### config.mk
export PLATFORM = asap7
export DESIGN_NAME = seq_shifter
export DESIGN_NICKNAME = d
export VERILOG_FILES = /design/src/rtl/seq_shifter_pkg.sv /design/src/rtl/seq_shifter_shift_step.sv /design/src/rtl/seq_shifter.sv
export SDC_FILE = /design/constraint.sdc
export NUM_CORES = 1
export LEC_CHECK = 0
export BUFFER_PORTS_ARGS = -buffer_cell BUFx2_ASAP7_75t_R
export CORE_UTILIZATION = 55
export CORNER = WC
export CTS_CLUSTER_SIZE = 16
export DETAILED_ROUTE_END_ITERATION = 7
export GPL_TIMING_DRIVEN = 0
export PLACE_DENSITY = 0.92
export SETUP_SLACK_MARGIN = 30.0
export SYNTH_ARGS = -nofsm -noshare
export SYNTH_HDL_FRONTEND = slang
export SYNTH_HIERARCHICAL = 1
export SYNTH_MINIMUM_KEEP_SIZE = 0
export SYNTH_SLANG_ARGS = --single-unit
### constraint.sdc
# times in ps, capacitances in fF
create_clock -name clk -period 422 [get_ports clk]
set_input_delay 21.1 -clock clk [delete_from_list [all_inputs] [get_ports clk]]
set_output_delay 21.1 -clock clk [all_outputs]
set_load 10 [all_outputs]
### src/rtl/seq_shifter_pkg.sv
// Shared types for the sequential shifter: operation encodings and FSM states.
package seq_shifter_pkg;

    typedef enum logic [2:0] {
        MODE_LSL = 3'd0,
        MODE_LSR = 3'd1,
        MODE_ASR = 3'd2,
        MODE_ROL = 3'd3,
        MODE_ROR = 3'd4,
        MODE_RCL = 3'd5,
        MODE_RCR = 3'd6,
        MODE_NOP = 3'd7
    } shift_mode_t;

    typedef enum logic [1:0] {
        ST_IDLE  = 2'd0,
        ST_SHIFT = 2'd1,
        ST_DONE  = 2'd2
    } shifter_state_t;

endpackage

### src/rtl/seq_shifter_shift_step.sv
// One single-bit shift/rotate step; purely combinational.
module shift_step
    import seq_shifter_pkg::*;
#(
    parameter int SIZE = 8
) (
    input  shift_mode_t     mode,
    input  logic [SIZE-1:0] d,
    input  logic            c,
    output logic [SIZE-1:0] d_next,
    output logic            c_next
);

    always_comb begin
        d_next = d;
        c_next = c;
        case (mode)
            MODE_LSL: begin d_next = {d[SIZE-2:0], 1'b0};      c_next = d[SIZE-1]; end
            MODE_LSR: begin d_next = {1'b0, d[SIZE-1:1]};      c_next = d[0];      end
            MODE_ASR: begin d_next = {d[SIZE-1], d[SIZE-1:1]}; c_next = d[0];      end
            MODE_ROL: begin d_next = {d[SIZE-2:0], d[SIZE-1]}; c_next = d[SIZE-1]; end
            MODE_ROR: begin d_next = {d[0], d[SIZE-1:1]};      c_next = d[0];      end
            MODE_RCL: begin d_next = {d[SIZE-2:0], c};         c_next = d[SIZE-1]; end
            MODE_RCR: begin d_next = {c, d[SIZE-1:1]};         c_next = d[0];      end
            default:  begin d_next = d;                        c_next = c;         end
        endcase
    end

endmodule

### src/rtl/seq_shifter.sv
// Multi-cycle shifter: one single-bit step per cycle for 'amount' cycles,
// then a one-cycle done pulse. Result and carry hold until the next accept.
module seq_shifter
    import seq_shifter_pkg::*;
#(
    parameter int SIZE      = 8,
    parameter int AMT_WIDTH = $clog2(SIZE+1)
) (
    input  logic                 clk,
    input  logic                 reset,
    input  logic                 start,
    input  logic [2:0]           mode,
    input  logic [AMT_WIDTH-1:0] amount,
    input  logic [SIZE-1:0]      data,
    input  logic                 carry_in,
    output logic                 busy,
    output logic                 done,
    output logic [SIZE-1:0]      data_out,
    output logic                 carry_out,
    output logic                 zero_out
);

    shifter_state_t       state, state_nxt;
    shift_mode_t          mode_q;
    logic [AMT_WIDTH-1:0] cnt;
    logic [SIZE-1:0]      d_next;
    logic                 c_next;
    logic                 accept;

    // DONE also accepts, so back-to-back operations need no idle cycle.
    assign accept = start && (state != ST_SHIFT);

    shift_step #(.SIZE(SIZE)) u_step (
        .mode   (mode_q),
        .d      (data_out),
        .c      (carry_out),
        .d_next (d_next),
        .c_next (c_next)
    );

    always_ff @(posedge clk) begin
        if (reset) state <= ST_IDLE;
        else       state <= state_nxt;
    end

    always_comb begin
        state_nxt = state;
        case (state)
            ST_IDLE, ST_DONE: begin
                if (accept) state_nxt = (amount == '0) ? ST_DONE : ST_SHIFT;
                else        state_nxt = ST_IDLE;
            end
            ST_SHIFT: if (cnt == AMT_WIDTH'(1)) state_nxt = ST_DONE;
            default:  state_nxt = ST_IDLE;
        endcase
    end

    always_comb begin
        busy = (state == ST_SHIFT);
        done = (state == ST_DONE);
    end

    always_ff @(posedge clk) begin
        if (reset) begin
            data_out  <= '0;
            carry_out <= 1'b0;
            cnt       <= '0;
            mode_q    <= MODE_NOP;
        end else if (accept) begin
            data_out  <= data;
            carry_out <= carry_in;
            cnt       <= amount;
            mode_q    <= shift_mode_t'(mode);
        end else if (state == ST_SHIFT) begin
            data_out  <= d_next;
            carry_out <= c_next;
            cnt       <= cnt - AMT_WIDTH'(1);
        end
    end

    assign zero_out = ~|data_out;

endmodule

==> metrics.md, run 1 <==
| Metric | Value |
|---|---|
| Post-synthesis sequential area ratio | `a little under a quarter` |
| Post-synthesis net count | `between 200 and 250` |
| Number of design-rule violations left by the first detailed-router iteration | `104` |
| Status | `finished, final reports clean` |
| Transition time of the tightest slew-check pin | `109 ps` |
| Max-slew headroom at the worst pin | `about two thirds` |
| Number of buffers created by CTS | `3` |
| Area enclosed by the die boundary | `a little over 70 um2` |
| Crit end category | `register` |
| Required time reported for the critical path endpoint | `approximately 490 ps` |
| Initial cell density of the core | `a little under three fifths` |
| Average vias per placed instance | `between 6 and 7` |
| Netlist area before placement | `22.6 um2` |
| Leak | `around 370 nW` |
| X dimension of the die | `~8.4 um` |
| Flip-flop and latch count after synthesis | `18` |
| Slowest stage cell, crit path | `DFFHQNx1` |
| Biggest cell delay along the critical path | `between 90 and 100 ps` |
| Number of nets with antenna violations after detailed routing | `0` |
| Overflow left after global routing | `0` |
| I/O Buffers | `29` |
| Reg clk slew, reported paths | `between 50 and 60 ps` |
| Family with the most delay on the worst path | `compound AO/OA/AOI/OAI gates` |
| Num ports | `31` |
| Fin crit share | `95.5%` |
| Core footprint | `39.6 um2` |
| Worst slack at placement | `between 10 and 15 ps` |
| Number of global-route vias before repair | `1826` |
| Routed len/inst | `roughly 1.6 um` |
| Average size of a mapped cell | `~0.11 um2` |
| Critical path depth in cells | `9` |
| Drt drc | `0` |
| Register-to-register path setup slack | `between 15 and 20 ps` |
| Worst vdd ir | `1680 uV` |
| Setup ws final | `19.1 ps` |
| Post-route clock skew | `approximately 6.0 ps` |
| Cell at the root of the clock tree | `BUFx2` |
| Maximum fanout count along the critical path | `5` |
| Clock tree from TritonCTS | `done` |
| Deepest clock path buffer count | `2` |
| Count of pins over their slew limit | `0` |
| Category of the worst setup path launch point | `register` |
| Worst hold-check path type | `input port to register` |
| Bufs and invs on worst path | `4` |
| Arrival time worst endpoint | `~470 ps` |
| Fmax | `2480 MHz` |
| Final hold vios | `0` |
| Number of warnings reported in the yosys synthesis log | `33` |
| First-pass GRT wire length | `between 700 and 800 um` |
| DIE HEIGHT | `roughly 8.4 um` |
| MaxCap Viol Count | `0` |
| Sum of negative setup slack | `0 ps` |
| H-tree depth | `1` |
| Total Wirelength | `466 um` |
| Number of instances in the synthesized netlist | `about 200` |
| Count of endpoints failing setup in the final report | `0` |
| TritonCTS Sinks | `18` |
| Most frequent standard cell in the layout excluding fill and tap cells | `BUFx2` |
| Count of filler cells inserted in the layout | `217` |
| Worst r2r path cells | `9` |
| Synthesis-to-layout area growth | `20.8%` |
| Number of iterations in the first detailed-routing pass | `4` |
| End of the worst register-to-register path | `data_out[0]` |
| Number of nets at the end of the flow | `260` |
| Number of different library cells in the post-synthesis netlist | `26` |
| RSZ-0062 raised after global routing | `true` |
| Maximum number of pins on one net before global-route repair | `11` |
| Cell-by-cell listing of the critical path | `INVx2 > BUFx6f > OR2x2 > OA21x2 > OA21x2 > OA211x2 > BUFx3 > OA211x2 > BUFx3` |
| PwrDens | `approximately 5300 nW/um2` |
| DPL Wire Length | `approximately 350 um` |
| GR Util All Layers | `approximately 8.4%` |
| Share of layout cells above drive strength 1 | `54.6%` |
| Start point of the critical path | `mode_q[2]` |
| Minimum clock period after layout | `between 400 and 500 ps` |
| Launching point of the worst reg2reg path | `mode_q[2]` |
| Site row count | `23` |
| Commonest cells after routing, fill and taps aside | `BUFx2 (46), OA211x2 (27), AO21x1 (23), DFFHQNx1 (18), INVx1 (15)` |
| Critical Path Sink | `data_out[0]` |
| Vias after detailed routing | `approximately 1.9k` |
| Clk Latency, worst-skew pair | `68 ps` |
| Diodes inserted | `0` |
| Final GP Congestion | `just over 0.5` |
| Crit Path Category | `register to register` |
==> synthesized netlist by cell type <==
master / n / area [um2]
AND2x2: 3 / 0.262
AND3x1: 7 / 0.612
AND4x1: 3 / 0.306
AND4x2: 1 / 0.117
AND5x1: 2 / 0.233
AO21x1: 23 / 2.01
AO221x1: 9 / 1.31
AOI21x1: 3 / 0.350
BUFx12f: 1 / 0.262
BUFx2: 8 / 0.583
BUFx3: 5 / 0.437
BUFx4f: 1 / 0.117
BUFx6f: 11 / 1.60
DFFHQNx1: 18 / 5.25
INVx1: 24 / 1.05
INVx3: 1 / 0.0729
INVx4: 1 / 0.0875
NAND2x1: 5 / 0.437
NOR2x1: 11 / 0.962
OA211x2: 27 / 3.15
OA21x2: 10 / 1.02
OAI21x1: 1 / 0.117
OR2x2: 10 / 0.875
OR3x1: 11 / 0.962
OR4x1: 2 / 0.204
XOR2x2: 1 / 0.160
==> state kept, by name (all words and copies together) (netlist names) <==
name,cells
data_out,8
cnt,4
mode_q,3
state,2
carry_out,1
==> power breakdown <==
| part | internal [W] | switching, W | leakage (nW) | total, W |
|---|---|---|---|---|
| Combinational | 0.0000357 | 0.0000355 | 315 | 0.0000715 |
| Sequential | 0.0000454 | 0.00000465 | 52.1 | 0.0000501 |
| Clock | 0.00000907 | 0.0000126 | 4.71 | 0.0000216 |
| Total | 0.0000901 | 0.0000527 | 372 | 0.000143 |
==> stage by stage <==
step / util, % / std cells / total power (W) / hold slack (ps) / cell area (um2)
floorplan: - / 199 / 0.000110 / 12.4 / 22.7
global placement: 66.0 / 274 / 0.000120 / 53.2 / 26.1
detailed placement: 66.0 / 274 / 0.000121 / 53.2 / 26.1
CTS: 68.5 / 284 / 0.000143 / 4.81 / 27.1
global route: 68.9 / 286 / 0.000147 / 2.44 / 27.3
finish: 68.9 / 286 / 0.000143 / 5.23 / 27.3
==> repair_timing <==
item | 4_1_cts | 5_1_grt
resized for setup | 8 | 1
endpoints found under the setup margin | 9 | 9
hold buffers | 3 | 0
pin swaps | 1 | 0
setup buffers | 2 | 2
cloned | 1 | 0
hold endpoints to repair | 5 | 0
==> final cells by class <==
cell class	count	area (um2)	area share (%)
Multi-Input combinational cell	129	13.2	48.3
Sequential cell	18	5.25	19.3
Inverter	26	1.36	4.98
Timing Repair Buffer	37	2.70	9.90
Tap cell	46	1.34	4.92
Clock buffer	4	0.335	1.23
Buffer	26	3.12	11.4
==> tightest hold or removal path, stage by stage <==
cell	delay [ps]
BUFx2	25
OA21x2	35
AND3x1	21
==> worst min-delay path by stage <==
stage                     cells after the start  endpoint  startpoint
after detailed placement                      2  state[0]       reset
after global placement                        2  state[0]       reset
final                                         3    cnt[3]   amount[3]
after CTS                                     3    cnt[3]   amount[3]
after floorplan                               1    cnt[1]       reset
after global routing                          3    cnt[3]   amount[3]
==> kinds of logic (layout without fill, tap and decap cells) <==
| family | Yosys count | count (layout) | share of synthesized area, % |
|---|---|---|---|
| flip-flops | 18 | 18 | 23.3 |
| AND/OR/NAND/NOR | 55 | 55 | 22.0 |
| buffers and inverters | 52 | 93 | 18.7 |
| XOR/XNOR | 1 | 1 | 0.711 |
| AO/OA/AOI/OAI | 73 | 73 | 35.3 |
==> per-layer routing <==
metal  vias to the layer above  track usage, %  share of wire (%)  wire (um)
M7                           -               0                  0          0
M6                           0               0                  0          0
M5                           0            1.51                2.8         13
M4                          17            3.12                 12         57
M3                         147            18.5                 52        240
M2                        1001            17.2                 33        154
M1                         780               -                  -          -
Note: power is estimated with default switching activity, not from simulation.
==> run 2, diff against run 1 <==
--- a/config.mk
+++ b/config.mk
@@ -6,6 +6,7 @@
 export NUM_CORES = 1
 export LEC_CHECK = 0
 export BUFFER_PORTS_ARGS = -buffer_cell BUFx2_ASAP7_75t_R
+export CORE_ASPECT_RATIO = 1.2
 export CORE_UTILIZATION = 55
 export CORNER = WC
 export CTS_CLUSTER_SIZE = 16
==> run 2 against run 1 <==
Clock power shrank 18%. Register-to-register slack is essentially flat. Core utilization grew 1.2 points. Sequential share of layout area shrank 0.051 points. Non-clock buffer count grew 1. Global-route usage shrank 0.32 points. Via count shrank 0.67%. Worst setup slack lost 0.27 ps. Critical path depth is the same. Sequential cell count is the same. Die area grew 0.15%.
==> metrics.md, run 2 (synthesis results as in run 1) <==
| Metric | Value |
|---|---|
| Number of design-rule violations left by the first detailed-router iteration | `54` |
| PwrDens | `roughly 5000 nW/um2` |
| Transition time of the tightest slew-check pin | `between 100 and 150 ps` |
| Max FFs per register | `8` |
| Count of filler cells inserted in the layout | `approximately 230` |
| Switching part of the total power | `37.3%` |
| Gate power share | `about 51%` |
| Arrival time worst endpoint | `~470 ps` |
| Synthesis-to-layout area growth | `21.1%` |
| Top metal layer carrying routed signals | `M5` |
| Most frequent standard cell in the layout excluding fill and tap cells | `BUFx2` |
| Max-slew headroom at the worst pin | `approximately 66%` |
| Sum of negative setup slack | `0 ps` |
| Count of pins over their slew limit | `0` |
| M2 wire length | `about 160 um` |
| Average vias per placed instance | `between 6 and 7` |
| Post-route clock skew | `approximately 6 ps` |
| Fmax | `2480 MHz` |
| Overflow left after global routing | `0` |
| DPL Wire Length | `346 um` |
| Core footprint | `a little under 40 um2` |
| Area occupied by multi-input gates | `between 10 and 15 um2` |
| MaxCap Viol Count | `0` |
| Worst hold-check path type | `input port to register` |
| Total Wirelength | `465 um` |
| Maximum number of pins on one net before global-route repair | `11` |
| Crit end category | `register` |
| Setup ws final | `~19 ps` |
| Required time reported for the critical path endpoint | `between 400 and 500 ps` |
| Register-to-register path setup slack | `between 15 and 20 ps` |
| Diodes inserted | `0` |
| Worst vdd ir | `approximately 2700 uV` |
| Number of nets at the end of the flow | `261` |
| Count of endpoints failing setup in the final report | `0` |
| Routed len/inst | `1.60 um` |
| H-tree depth | `1` |
| Area enclosed by the die boundary | `approximately 71 um2` |
| Site row count | `25` |
| Num ports | `31` |
| Switch Pwr | `between 0.00005 and 0.00006 W` |
| Clk Latency, worst-skew pair | `between 60 and 70 ps` |
| Share of layout cells above drive strength 1 | `a little over half` |
| Number of iterations in the first detailed-routing pass | `4` |
| Hold path depth | `3` |
| Hold Path Sink | `cnt[3]` |
| Initial cell density of the core | `57.8%` |
| Largest registers | `data_out: 8 flops, cnt: 4 flops, mode_q: 3 flops` |
| Most flops, register | `data_out` |
| Internal Dissipation | `between 0.00008 and 0.00009 W` |
| Maximum fanout count along the critical path | `8` |
| X dimension of the die | `roughly 7.8 um` |
| RSZ-0062 raised after global routing | `true` |
| Final design utilization | `between 70 and 80%` |
| DIE HEIGHT | `approximately 9.0 um` |
| Sequential cell area | `around 5.2 um2` |
| Number of buffers created by CTS | `3` |
| Number of nets with antenna violations after detailed routing | `0` |
| TritonCTS Sinks | `18` |
| Status | `finished, final reports clean` |
| Worst r2r path cells | `9` |
| Launching point of the worst reg2reg path | `mode_q[2]` |
| Fin crit share | `between 90% and 100%` |
| Fraction of power consumed by sequential logic | `about 36%` |
| I/O Buffers | `29` |
| Pwr Total | `roughly 0.00014 W` |
| HP Start | `amount[3]` |
| M4 routed WL | `46 um` |
| Vias after detailed routing | `around 1.9k` |
| Category of the worst setup path launch point | `register` |
| Minimum clock period after layout | `~400 ps` |
| Worst slack at placement | `11.0 ps` |
| Routed length on M3 | `~240 um` |
| Number of global-route vias before repair | `roughly 1.8k` |
| Commonest cells after routing, fill and taps aside | `BUFx2 (46), OA211x2 (27), AO21x1 (23), DFFHQNx1 (18), INVx1 (16)` |
| Cell at the root of the clock tree | `BUFx2` |
| Drt drc | `0` |
| GR Util All Layers | `about 8%` |
| First-pass GRT wire length | `around 720 um` |
| Placed Cells | `around 280` |
| End of the worst register-to-register path | `data_out[0]` |
| Share of power burned in the clock network | `12.7%` |
| Leak | `~370 nW` |
| Crit Path Category | `register to register` |
| Reg clk slew, reported paths | `between 40 and 50 ps` |
| Final hold vios | `0` |
| Final Instance Count excl. Fillers | `290` |
| Deepest clock path buffer count | `2` |
| Final GP Congestion | `0.500` |
| Clock tree from TritonCTS | `done` |
[run 2: power groups by stage]
stage	registers [W]	logic [W]	clock network, W
floorplan	0.0000510	0.0000590	0
global placement	0.0000517	0.0000684	0
detailed placement	0.0000516	0.0000690	0
CTS	0.0000501	0.0000706	0.0000176
global route	0.0000504	0.0000735	0.0000190
finish	0.0000502	0.0000712	0.0000177
[run 2: routing by layer]
metal	global-route usage, %	vias up
M6	0	0
M1	-	781
M7	0	-
M3	17.5	118
M2	16.7	1013
M4	2.60	20
M5	2.04	0
[run 2: repair_timing]
item | CTS | global route
setup endpoints to repair | 9 | 9
setup buffers | 3 | 3
endpoints found under the hold margin | 5 | 0
gates resized for setup | 7 | 1
hold buffers | 3 | 0
pin swaps | 1 | 0
[run 2: per-stage QoR]
stage | hold WS (ps) | area (um2)
after floorplan | 12.4 | 22.7
after global placement | 53.5 | 26.2
after detailed placement | 54.6 | 26.2
after CTS | 8.72 | 27.1
after global routing | 5.43 | 27.3
final | 7.91 | 27.3
[run 2: area by class of cell]
class | count | share of cell area (%)
plain buffers | 26 | 11.4
clock buffers | 3 | 0.800
inverters | 26 | 4.91
multi-input cells | 129 | 48.1
flip-flops and latches | 18 | 19.2
well taps | 50 | 5.34
repair buffers | 38 | 10.2
[run 2: worst max-delay path by stage]
stage	startpoint	endpoint	slack (ps)	cells after the start
detailed placement	mode_q[1]	data_out[0]	11	9
floorplan	data_out[7]	data_out[0]	20	8
CTS	mode_q[2]	data_out[0]	17	9
finish	mode_q[2]	data_out[0]	19	9
global placement	mode_q[1]	data_out[0]	16	9
global route	mode_q[2]	data_out[0]	12	9
[run 2: worst max-delay path: stages (launching register included)]
cell and delay [ps]:
DFFHQNx1 93, INVx2 19, BUFx6f 33, OR2x2 41, OA21x2 28, OA21x2 35
OA211x2 49, BUFx3 29, OA211x2 46, BUFx3 28
==> run 3, diff against run 2 <==
--- a/config.mk
+++ b/config.mk
@@ -5,14 +5,16 @@
 export SDC_FILE = /design/constraint.sdc
 export NUM_CORES = 1
 export LEC_CHECK = 0
-export BUFFER_PORTS_ARGS = -buffer_cell BUFx2_ASAP7_75t_R
 export CORE_ASPECT_RATIO = 1.2
 export CORE_UTILIZATION = 55
 export CORNER = WC
 export CTS_CLUSTER_SIZE = 16
 export DETAILED_ROUTE_END_ITERATION = 7
+export DONT_BUFFER_PORTS = 1
 export GPL_TIMING_DRIVEN = 0
-export PLACE_DENSITY = 0.92
+export HOLD_SLACK_MARGIN = 2.0
+export PLACE_DENSITY = 0.85
+export REMOVE_ABC_BUFFERS = 1
 export SETUP_SLACK_MARGIN = 30.0
 export SYNTH_ARGS = -nofsm -noshare
 export SYNTH_HDL_FRONTEND = slang
==> run 3 against run 2 <==
Non-clock buffer count down 49. Clock power increased by 22%. Die area unchanged. Global-route usage is 0.56 points lower. Clock-buffer cell count increased by 1. Register-to-register slack improved by 7 ps. Hold slack got worse by 1.2 ps. Critical path depth is 3 lower.
==> metrics.md, run 3 (synthesis results as in run 1) <==
| Metric | Value |
|---|---|
| Final Instance Count excl. Fillers | `around 240` |
| Placed Cells | `223` |
| Clock tree from TritonCTS | `done` |
| Final design utilization | `58.4%` |
| DPL Wire Length | `between 300 and 400 um` |
| Maximum number of pins on one net before global-route repair | `24` |
| First-pass GRT wire length | `around 680 um` |
| TritonCTS Sinks | `18` |
| H-tree depth | `1` |
| Required time reported for the critical path endpoint | `roughly 490 ps` |
| Initial cell density of the core | `around 58%` |
| Category of the worst setup path launch point | `register` |
| Diodes inserted | `0` |
| Core footprint | `39.0 um2` |
| Overflow left after global routing | `0` |
| Fmax | `between 2000 and 3000 MHz` |
| Count of endpoints failing setup in the final report | `0` |
| Vias after detailed routing | `1781` |
| X dimension of the die | `slightly below 8 um` |
| RSZ-0062 raised after global routing | `true` |
| Routed len/inst | `approximately 1.9 um` |
| Final hold vios | `0` |
| Largest registers | `data_out: 8 flops, cnt: 4 flops, mode_q: 3 flops` |
| Bufs and invs on worst path | `1` |
| Max-slew headroom at the worst pin | `a little under half` |
| Average vias per placed instance | `approximately 7.4` |
| Crit Path Category | `register to register` |
| Post-route clock skew | `roughly 5.7 ps` |
| Leak | `about 270 nW` |
| Number of nets with antenna violations after detailed routing | `0` |
| Status | `finished, final reports clean` |
| Most flops, register | `data_out` |
| Slowest stage cell, crit path | `DFFHQNx1` |
| I/O Buffers | `0` |
| Arrival time worst endpoint | `between 400 and 500 ps` |
| PwrDens | `5630 nW/um2` |
| Worst slack at placement | `-99.6 ps` |
| Worst Hold Margin | `between 6 and 7 ps` |
| Crit end category | `register` |
| Worst hold-check path type | `input port to register` |
| Fin crit share | `between 90 and 100%` |
| GR Util All Layers | `approximately 7.5%` |
| Deepest clock path buffer count | `2` |
| Number of iterations in the first detailed-routing pass | `4` |
| Synthesis-to-layout area growth | `1.04%` |
| DIE HEIGHT | `around 9 um` |
| Drt drc | `0` |
| M2 wire length | `about 150 um` |
| Reg clk slew, reported paths | `~50 ps` |
| Final GP Congestion | `0.524` |
| Worst vdd ir | `between 2000 and 2500 uV` |
| Site row count | `25` |
| Number of global-route vias before repair | `1542` |
| Number of nets at the end of the flow | `around 210` |
| Post CTS Setup Buffer Count | `0` |
| Count of pins over their slew limit | `0` |
| Cell at the root of the clock tree | `BUFx2` |
| Minimum clock period after layout | `just under 400 ps` |
| M4 routed WL | `around 62 um` |
| Commonest cells after routing, fill and taps aside | `OA211x2 (27), AO21x1 (23), BUFx2 (18), DFFHQNx1 (17), INVx2 (12)` |
| Transition time of the tightest slew-check pin | `between 150 and 200 ps` |
| Num ports | `31` |
| Share of layout cells above drive strength 1 | `roughly 47%` |
| Biggest cell delay along the critical path | `approximately 100 ps` |
| Number of design-rule violations left by the first detailed-router iteration | `56` |
| Area enclosed by the die boundary | `around 71 um2` |
| Number of buffers created by CTS | `3` |
| Cell-by-cell listing of the critical path | `INVx2 > OR2x2 > OA21x2 > OA211x2 > OR4x1 > OA211x2` |
| Routed length on M3 | `218 um` |
| Total Wirelength | `between 400 and 500 um` |
| MaxCap Viol Count | `0` |
| Setup ws final | `25.6 ps` |
| Family with the most delay on the worst path | `compound AO/OA/AOI/OAI gates` |
| Sum of negative setup slack | `0 ps` |
| Max FFs per register | `8` |
| Maximum fanout count along the critical path | `6` |
| Clk Latency, worst-skew pair | `roughly 67 ps` |
| Cell repeated most along the worst path | `OA211x2` |
| Most frequent standard cell in the layout excluding fill and tap cells | `OA211x2` |
## run 3: final cells by class
class,instances,area [um2]
Fill cell,207,16.2
Timing Repair Buffer,15,1.09
Clock buffer,4,0.335
Inverter,26,1.49
Tap cell,50,1.46
Multi-Input combinational cell,129,13.2
Sequential cell,18,5.26
## run 3: path summary, 6_finish.rpt
kind | from | to | slack [ps] | depth (start not counted)
hold reg to reg | cnt[3] | cnt[3] | 114 | 3
setup reg to reg | data_out[7] | data_out[7] | 26 | 6
setup / recovery | data_out[7] | data_out[7] | 26 | 6
hold / removal | amount[2] | cnt[2] | 7 | 2
## run 3: what timing repair did
action                                 in CTS  in global routing
hold buffers                               14                  1
setup endpoints to repair                  11                 11
gates cloned                                0                  0
gates resized for setup                    15                  6
endpoints found under the hold margin       8                  1
## run 3: report_power, final
group / internal [W] / switching (W)
logic: 0.0000245 / 0.0000312
registers: 0.0000454 / 0.00000529
clock network: 0.00000907 / 0.0000125
total: 0.0000790 / 0.0000490
## run 3: routing by layer
metal,track usage (%),part of all wire [%]
M7,0,0
M6,0,0
M5,2.72,4.5
M4,3.75,14
M3,14.9,49
M2,15.2,33
## run 3: stage by stage
step	cell area [um2]	power [W]
floorplan	19.6	0.0000990
global placement	21.0	0.000103
detailed placement	21.0	0.000104
CTS	22.6	0.000127
global route	22.8	0.000131
finish	22.8	0.000128
